[config.mk]
export PLATFORM = ihp-sg13g2
export DESIGN_NAME = next_addr_logic
export DESIGN_NICKNAME = d
export VERILOG_FILES = /design/src/rtl/ctrl_pkg.sv /design/src/rtl/next_addr_mux.sv /design/src/rtl/next_addr_logic.sv
export SDC_FILE = /design/constraint.sdc
export NUM_CORES = 1
export LEC_CHECK = 0
export BUFFER_PORTS_ARGS = -buffer_cell sg13g2_buf_2
export CORE_AREA = 18 18 81 84
export CTS_CLUSTER_SIZE = 4
export DETAILED_ROUTE_END_ITERATION = 12
export DIE_AREA = 0 0 99 102
export PLACE_DENSITY = 0.3
export SETUP_SLACK_MARGIN = 0.15
export SLEW_MARGIN = 25
export SYNTH_ARGS = -nofsm -noshare
export SYNTH_HDL_FRONTEND = slang
export SYNTH_SLANG_ARGS = --single-unit
[constraint.sdc]
create_clock -name clk -period 1.2 [get_ports clk]
set_input_delay 0.36 -clock clk [delete_from_list [all_inputs] [get_ports clk]]
set_output_delay 0.36 -clock clk [all_outputs]
set_load 0.1 [all_outputs]
[src/rtl/ctrl_pkg.sv]
// rtl/ctrl_pkg.sv - shared micro-address constants for the control unit
package ctrl_pkg;
    localparam int ADDR_W = 5;

    typedef logic [ADDR_W-1:0] uaddr_t;

    localparam uaddr_t FETCH1  = 5'd0;
    localparam uaddr_t FETCH2  = 5'd1;
    localparam uaddr_t JMPNZY1 = 5'd10;
    localparam uaddr_t JMPNZN1 = 5'd13;
    localparam uaddr_t SUB1    = 5'd19;
    localparam uaddr_t LOAD1   = 5'd21;
    localparam uaddr_t LOAD2   = 5'd22;
    localparam uaddr_t LOAD3   = 5'd23;
endpackage

[src/rtl/next_addr_mux.sv]
// rtl/next_addr_mux.sv - combinational micro-address source select
module next_addr_mux
    import ctrl_pkg::*;
#(
    parameter int                          ADDR_W          = ctrl_pkg::ADDR_W,
    parameter logic [ctrl_pkg::ADDR_W-1:0] JMPNZ_ADDR      = ctrl_pkg::JMPNZY1,
    parameter logic [ctrl_pkg::ADDR_W-1:0] JMPNZ_SKIP_ADDR = ctrl_pkg::JMPNZN1
) (
    input  logic              br,
    input  logic              z,
    input  logic [ADDR_W-1:0] ir,
    input  logic [ADDR_W-1:0] na,
    output logic [ADDR_W-1:0] next_addr
);

    // na is only read on the br=0 branch so an undriven field during dispatch cannot leak
    always_comb begin
        next_addr = ir;
        if (!br) begin
            next_addr = na;
        end else if ((ir == JMPNZ_ADDR) && z) begin
            next_addr = JMPNZ_SKIP_ADDR;
        end
    end

endmodule

[src/rtl/next_addr_logic.sv]
// rtl/next_addr_logic.sv - microsequencer next-address select and micro-PC register
module next_addr_logic
    import ctrl_pkg::*;
#(
    parameter int                          ADDR_W          = ctrl_pkg::ADDR_W,
    parameter logic [ctrl_pkg::ADDR_W-1:0] FETCH1_ADDR     = ctrl_pkg::FETCH1,
    parameter logic [ctrl_pkg::ADDR_W-1:0] JMPNZ_ADDR      = ctrl_pkg::JMPNZY1,
    parameter logic [ctrl_pkg::ADDR_W-1:0] JMPNZ_SKIP_ADDR = ctrl_pkg::JMPNZN1
) (
    input  logic              clk,
    input  logic              rst_n,
    input  logic              z,
    input  logic [ADDR_W-1:0] ir,
    input  logic [ADDR_W-1:0] na,
    input  logic              br,
    output logic [ADDR_W-1:0] next_addr,
    output logic [ADDR_W-1:0] out
);

    logic [ADDR_W-1:0] out_d;
    logic [ADDR_W-1:0] out_q;

    next_addr_mux #(
        .ADDR_W          (ADDR_W),
        .JMPNZ_ADDR      (JMPNZ_ADDR),
        .JMPNZ_SKIP_ADDR (JMPNZ_SKIP_ADDR)
    ) u_mux (
        .br        (br),
        .z         (z),
        .ir        (ir),
        .na        (na),
        .next_addr (next_addr)
    );

    // Reset wins over every selection input so the sequencer always restarts at fetch
    always_comb begin
        out_d = next_addr;
        if (!rst_n) begin
            out_d = FETCH1_ADDR;
        end
    end

    always_ff @(posedge clk) begin
        out_q <= out_d;
    end

    assign out = out_q;

endmodule

==> results of run 1 <==
==> power breakdown <==
part | switching (uW) | internal, uW
registers | 1.39 | 236
clock network | 40.7 | 51.4
logic | 120 | 115
total | 162 | 403
==> cells by family after synthesis <==
logic type             count (synthesis)  synth area share, %
DFF                                    5                 50.8
and+or+nand+nor                       12                 22.9
muxes                                  2                 7.52
AOI/OAI and AO/OA                      5                 12.4
buffers and inverters                  4                 4.89
other                                  1                 1.50
==> how the worst max path moves through the flow <==
stage	to	slack, ps	cells after the start	startpoint
detailed placement	next_addr[1]	-230	6	ir[4]
global placement	next_addr[1]	-230	6	ir[4]
finish	next_addr[0]	-190	5	ir[4]
CTS	next_addr[0]	-200	5	ir[4]
floorplan	next_addr[0]	-430	3	ir[0]
global route	next_addr[0]	-250	5	ir[4]
==> cells in the mapped netlist <==
cell	count	area, um2
o21ai_1	1	9.07
tiehi	1	7.26
a221oi_1	2	29.0
or2_1	1	9.07
nor3_1	1	9.07
nand2b_1	3	27.2
inv_1	3	16.3
nor2_1	3	21.8
dfrbpq_1	5	245
a22oi_1	2	21.7
nor4_1	1	10.9
mux2_1	2	36.3
inv_2	1	7.26
and2_1	2	18.1
or3_2	1	14.5
==> area by class of cell <==
cell class,count,area share [%]
Timing Repair Buffer,52,58.0
Inverter,4,1.74
Clock inverter,1,0.403
Tie cell,5,2.68
Clock buffer,3,2.01
Sequential cell,5,18.1
Multi-Input combinational cell,19,17.0
==> per-stage QoR <==
stage	util [%]	power (uW)	std cells	hold WS, ps	setup WS [ps]
final	33.7	565	89	379	-192
after global routing	33.7	587	89	383	-247
after CTS	30.8	558	79	379	-201
after detailed placement	26.1	444	72	528	-227
after global placement	26.1	445	72	531	-228
after floorplan	-	345	33	447	-430
==> routing by layer <==
| metal | vias to the layer above | wire, um | global-route usage (%) |
|---|---|---|---|
| Metal1 | 219 | - | - |
| Metal5 | - | 0 | 0 |
| Metal4 | 0 | 0 | 0 |
| Metal3 | 0 | 596 | 3.20 |
| Metal2 | 142 | 1010 | 6.39 |
==> layout by cell type, fill, tap and decap left out, drive strengths merged <==
master,instances
mux2,2
nor3,1
or3,1
dfrbpq,5
o21ai,1
nor4,1
nor2,3
and2,2
inv,5
tiehi,5
nand2b,3
a221oi,2
or2,1
a22oi,2
buf,55
==> critical path: stages <==
cell and delay [ps]:
buf_16 60, nand2b_2 100, or3_2 200, a22oi_1 170
buf_16 140
==> repair_timing <==
| item | 4_1_cts | 5_1_grt |
|---|---|---|
| gates resized for setup | 8 | 5 |
| setup buffers | 3 | 10 |
| pin swaps | 3 | 2 |
| setup endpoints to repair | 5 | 5 |
==> impl_metrics.yaml, run 1 <==
outcome:
  status: "complete, but fails checks"
  violations: "setup timing"
synthesis:
  ys_seq_area_share_pct: 50.8
  avgSynthCellArea_um2: 16.6
  yosysWarningCount: 1
  synthCells: 29
  synthDistinctLibCells: 15
  synth_area_um2: 483
  yosys_register_bits: 5
floorplan:
  row_count: 17
  die_h_um: 102
  die_w_um: 99
  start_util_pct: 12.0
  ios: 24
  dieArea_um2: 10100
  nWellTaps: 0
  core-area_um2: 4010
finish:
  drive_above_1_share_pct: 42.7
  fill_cells: 282
  area.growth.synth_to_final_pct: 180
  fin_nets: 104
  multi_input_area_um2: 230
  fin_area_um2: 1350
  seqCellArea_um2: 245
  diodes: 0
  largest_reg_flops: 5
global_routing:
  grt_max_degree: 7
  grt-ovfl-total: 0
  grt_pass1_wl_um: 2360
  track_usage_pct: 2.32
  grt_pass1_vias: 378
  antenna_found_initial: 0
sta:
  max_slew_margin_pct: 91.5
  tightest_slew_ps: 214
  fin_setup_tns_ps: -612
  rsz0062_at_grt: "true"
  worst_slack_ps: -192
  fin_crit_ps: 1390
  hold_viol: 0
  slew_viol_final: 0
  setup_viol: 4
  fanout_violations: 0
  fmax_ghz: 0.718
  finalCritPeriodShare_pct: 116
detailed_routing:
  vias: 361
  post_drt_wl_per_cell_um: 18.0
  routed_wl_um: 1600
  firstDrtPassIters: 3
  drt_iter0_markers: 31
  antenna_left: 0
  drc: 0
  viasPerCell: 4.06
hold_path:
  min_path_type: "in2reg"
  hp-start: "rst_n"
  whs_path_depth: 2
  min_to: "out[4]"
power:
  leakage_uw: 0.178
  vdd_drop_max_uv: 352
  power-per-cell-area_nw_per_um2: 418
clocking:
  clkSinkCount: 5
  clkTransAtPathRegs_ps: 30
  cts_root_buf: "buf_2"
  htree_num_levels: 1
  clockBufferDepth: 2
  cts_hold_buffers: 0
  cts_tree: "done"
  cts_made_buffers: 3
critical_path:
  cp-start-kind: "input port"
  cp_data_arrival_time_ps: 1030
  crit_fanout: 4
  path_class: "in2out"
  required_ps: 840
  endpoint_kind: "output port"
place:
  dpl.hpwl_um: 1310
  postPlaceCellArea_um2: 1050
  io_buffer_count: 23
  gp_congestion: 0.440
flow_run:
  drv_cap: 0
Note: power is estimated with default switching activity, not from simulation.
==> run 2: changes to the inputs <==
SYNTH_HIERARCHICAL = 1   (was not set)
==> impl_metrics.yaml, run 2 <==
outcome:
  status: "complete, but fails checks"
  violations: "setup timing"
synthesis:
  synth.area.mux_share_pct: 7.81
  yosys-top-cells-area: "dfrbpq_1 (50%), and2_1 (9.3%), nand2b_1 (5.6%), o21ai_1 (5.6%), buf_8 (4.8%)"
  synth_top_area_share_pct: 50.2
  yosys.area_share.simple_pct: 26.0
  synth_comb_area_leader: "simple AND/OR/NAND/NOR gates"
  ys_seq_area_share_pct: 50.2
  yosys.area.top_type: "dfrbpq_1"
  avgSynthCellArea_um2: 16.8
  synth_common_cells: "and2_1 (5), dfrbpq_1 (5), nand2b_1 (3), o21ai_1 (3)"
  synthCells: 29
  synth-compound-area-share_pct: 7.43
  synthDistinctLibCells: 14
  yosysWarningCount: 4
  yosys_register_bits: 5
  synth_area_um2: 488
  yosys.area_share.xor_xnor_pct: 0
  synthFlopType: "dfrbpq_1"
detailed_routing:
  drt_iter0_markers: 7
  routed_wl_um: 1560
  viasPerCell: 4.16
  wl_metal4_um: 16
  top_layer: "Metal4"
  firstDrtPassIters: 4
  wirelength_metal2_um: 867
  antenna_left: 0
  wl_metal3_um: 678
  post_drt_wl_per_cell_um: 20.3
  drc: 0
  vias: 320
floorplan:
  row_count: 17
  die_w_um: 99
  start_util_pct: 12.2
  nWellTaps: 0
  die_h_um: 102
  ios: 24
  dieArea_um2: 10100
  core-area_um2: 4010
finish:
  final_core_utilization_pct: 29.8
  final_common_cell: "buf_2"
  final_cell_mix: "buf_2 (19), buf_1 (15), buf_16 (7)"
  fill_cells: 288
  fin_nets: 92
  largest_reg_flops: 5
  area.growth.synth_to_final_pct: 145
  diodes: 0
  drive_above_1_share_pct: 45.5
power:
  leakage_uw: 0.186
  power-per-cell-area_nw_per_um2: 465
  vdd_drop_max_uv: 1000
  total_power_uw: 555
sta:
  setup_viol: 4
  fin_crit_ps: 1350
  worst_slack_ps: -145
  tightest_slew_ps: 241
  finalCritPeriodShare_pct: 112
  slew_viol_final: 0
  fmax_ghz: 0.743
  rsz0062_at_grt: "true"
  hold_viol: 0
  fanout_violations: 0
  max_slew_margin_pct: 90.4
critical_path:
  crit_fanout: 3
  worstPathCellList: "buf_16 -> nand3b_1 -> buf_1 -> nor3_2 -> nand2b_2 -> buf_16"
  crit_top_cell: "buf_16"
  cp_data_arrival_time_ps: 990
  path_buf_inv: 3
  cp-start-kind: "input port"
  slowest_stage: "nand3b_1"
  cp_num_cells: 6
  critPathMaxStageDelay_ps: 150
  endpoint_kind: "output port"
  critPathTopFamily: "simple AND/OR/NAND/NOR gates"
  required_ps: 840
  path_class: "in2out"
clocking:
  clockBufferDepth: 2
  htree_num_levels: 1
  clkTransAtPathRegs_ps: 40
  clkSinkCount: 5
  cts_root_buf: "buf_2"
  cts_made_buffers: 3
  cts_tree: "done"
place:
  preCtsSetupSlack_ps: -159
  io_buffer_count: 23
  gp_congestion: 0.472
hold_path:
  min_to: "out[4]"
  whs_path_depth: 2
  hp-start: "rst_n"
  min_path_type: "in2reg"
flow_run:
  drv_cap: 0
global_routing:
  antenna_found_initial: 0
  grt_pass1_wl_um: 2410
  grt_max_degree: 9
  grt-ovfl-total: 0
  grt_pass1_vias: 367
  track_usage_pct: 2.33
## run 2: repair_timing
action,CTS,global route
setup buffers,10,2
endpoints found under the setup margin,5,6
pin swaps,4,3
hold buffers,0,0
resized for setup,7,5
## run 2: metal layers
metal   global-route usage (%)  vias up
Metal5                       0        -
Metal4                       0        0
Metal3                    3.60        7
Metal2                    5.92      126
Metal1                       -      187
## run 2: how the worst max path moves through the flow
stage | endpoint | startpoint
after floorplan | next_addr[1] | ir[4]
after global placement | next_addr[2] | ir[4]
after detailed placement | next_addr[1] | ir[4]
after CTS | next_addr[2] | ir[4]
after global routing | next_addr[0] | ir[4]
final | next_addr[0] | ir[4]
## run 2: logic make-up after synthesis
logic type / after synthesis
DFF: 5
and+or+nand+nor: 14
AOI/OAI and AO/OA: 4
buffers and inverters: 3
other: 1
muxes: 2
## run 2: area by class of cell
type                            instances  area (um2)  share of cell area [%]
Timing Repair Buffer                   41         642                    53.8
Sequential cell                         5         245                    20.5
Multi-Input combinational cell         20         227                    19.0
Tie cell                                5        36.3                    3.04
Clock buffer                            3        27.2                    2.28
Inverter                                2        10.9                   0.912
Clock inverter                          1        5.44                   0.456
## run 2: report_power, final
part,internal [uW],switching (uW)
combinational,106,117
sequential,236,1.26
clock,51.5,42.1
## run 2: metrics by stage
stage | instances | hold WS [ps] | TNS (ps) | instance area, um2
after floorplan | 33 | 447 | -1670 | 544
after global placement | 61 | 556 | -490 | 933
after detailed placement | 61 | 549 | -507 | 933
after CTS | 75 | 397 | -426 | 1130
after global routing | 77 | 399 | -646 | 1190
final | 77 | 394 | -404 | 1190
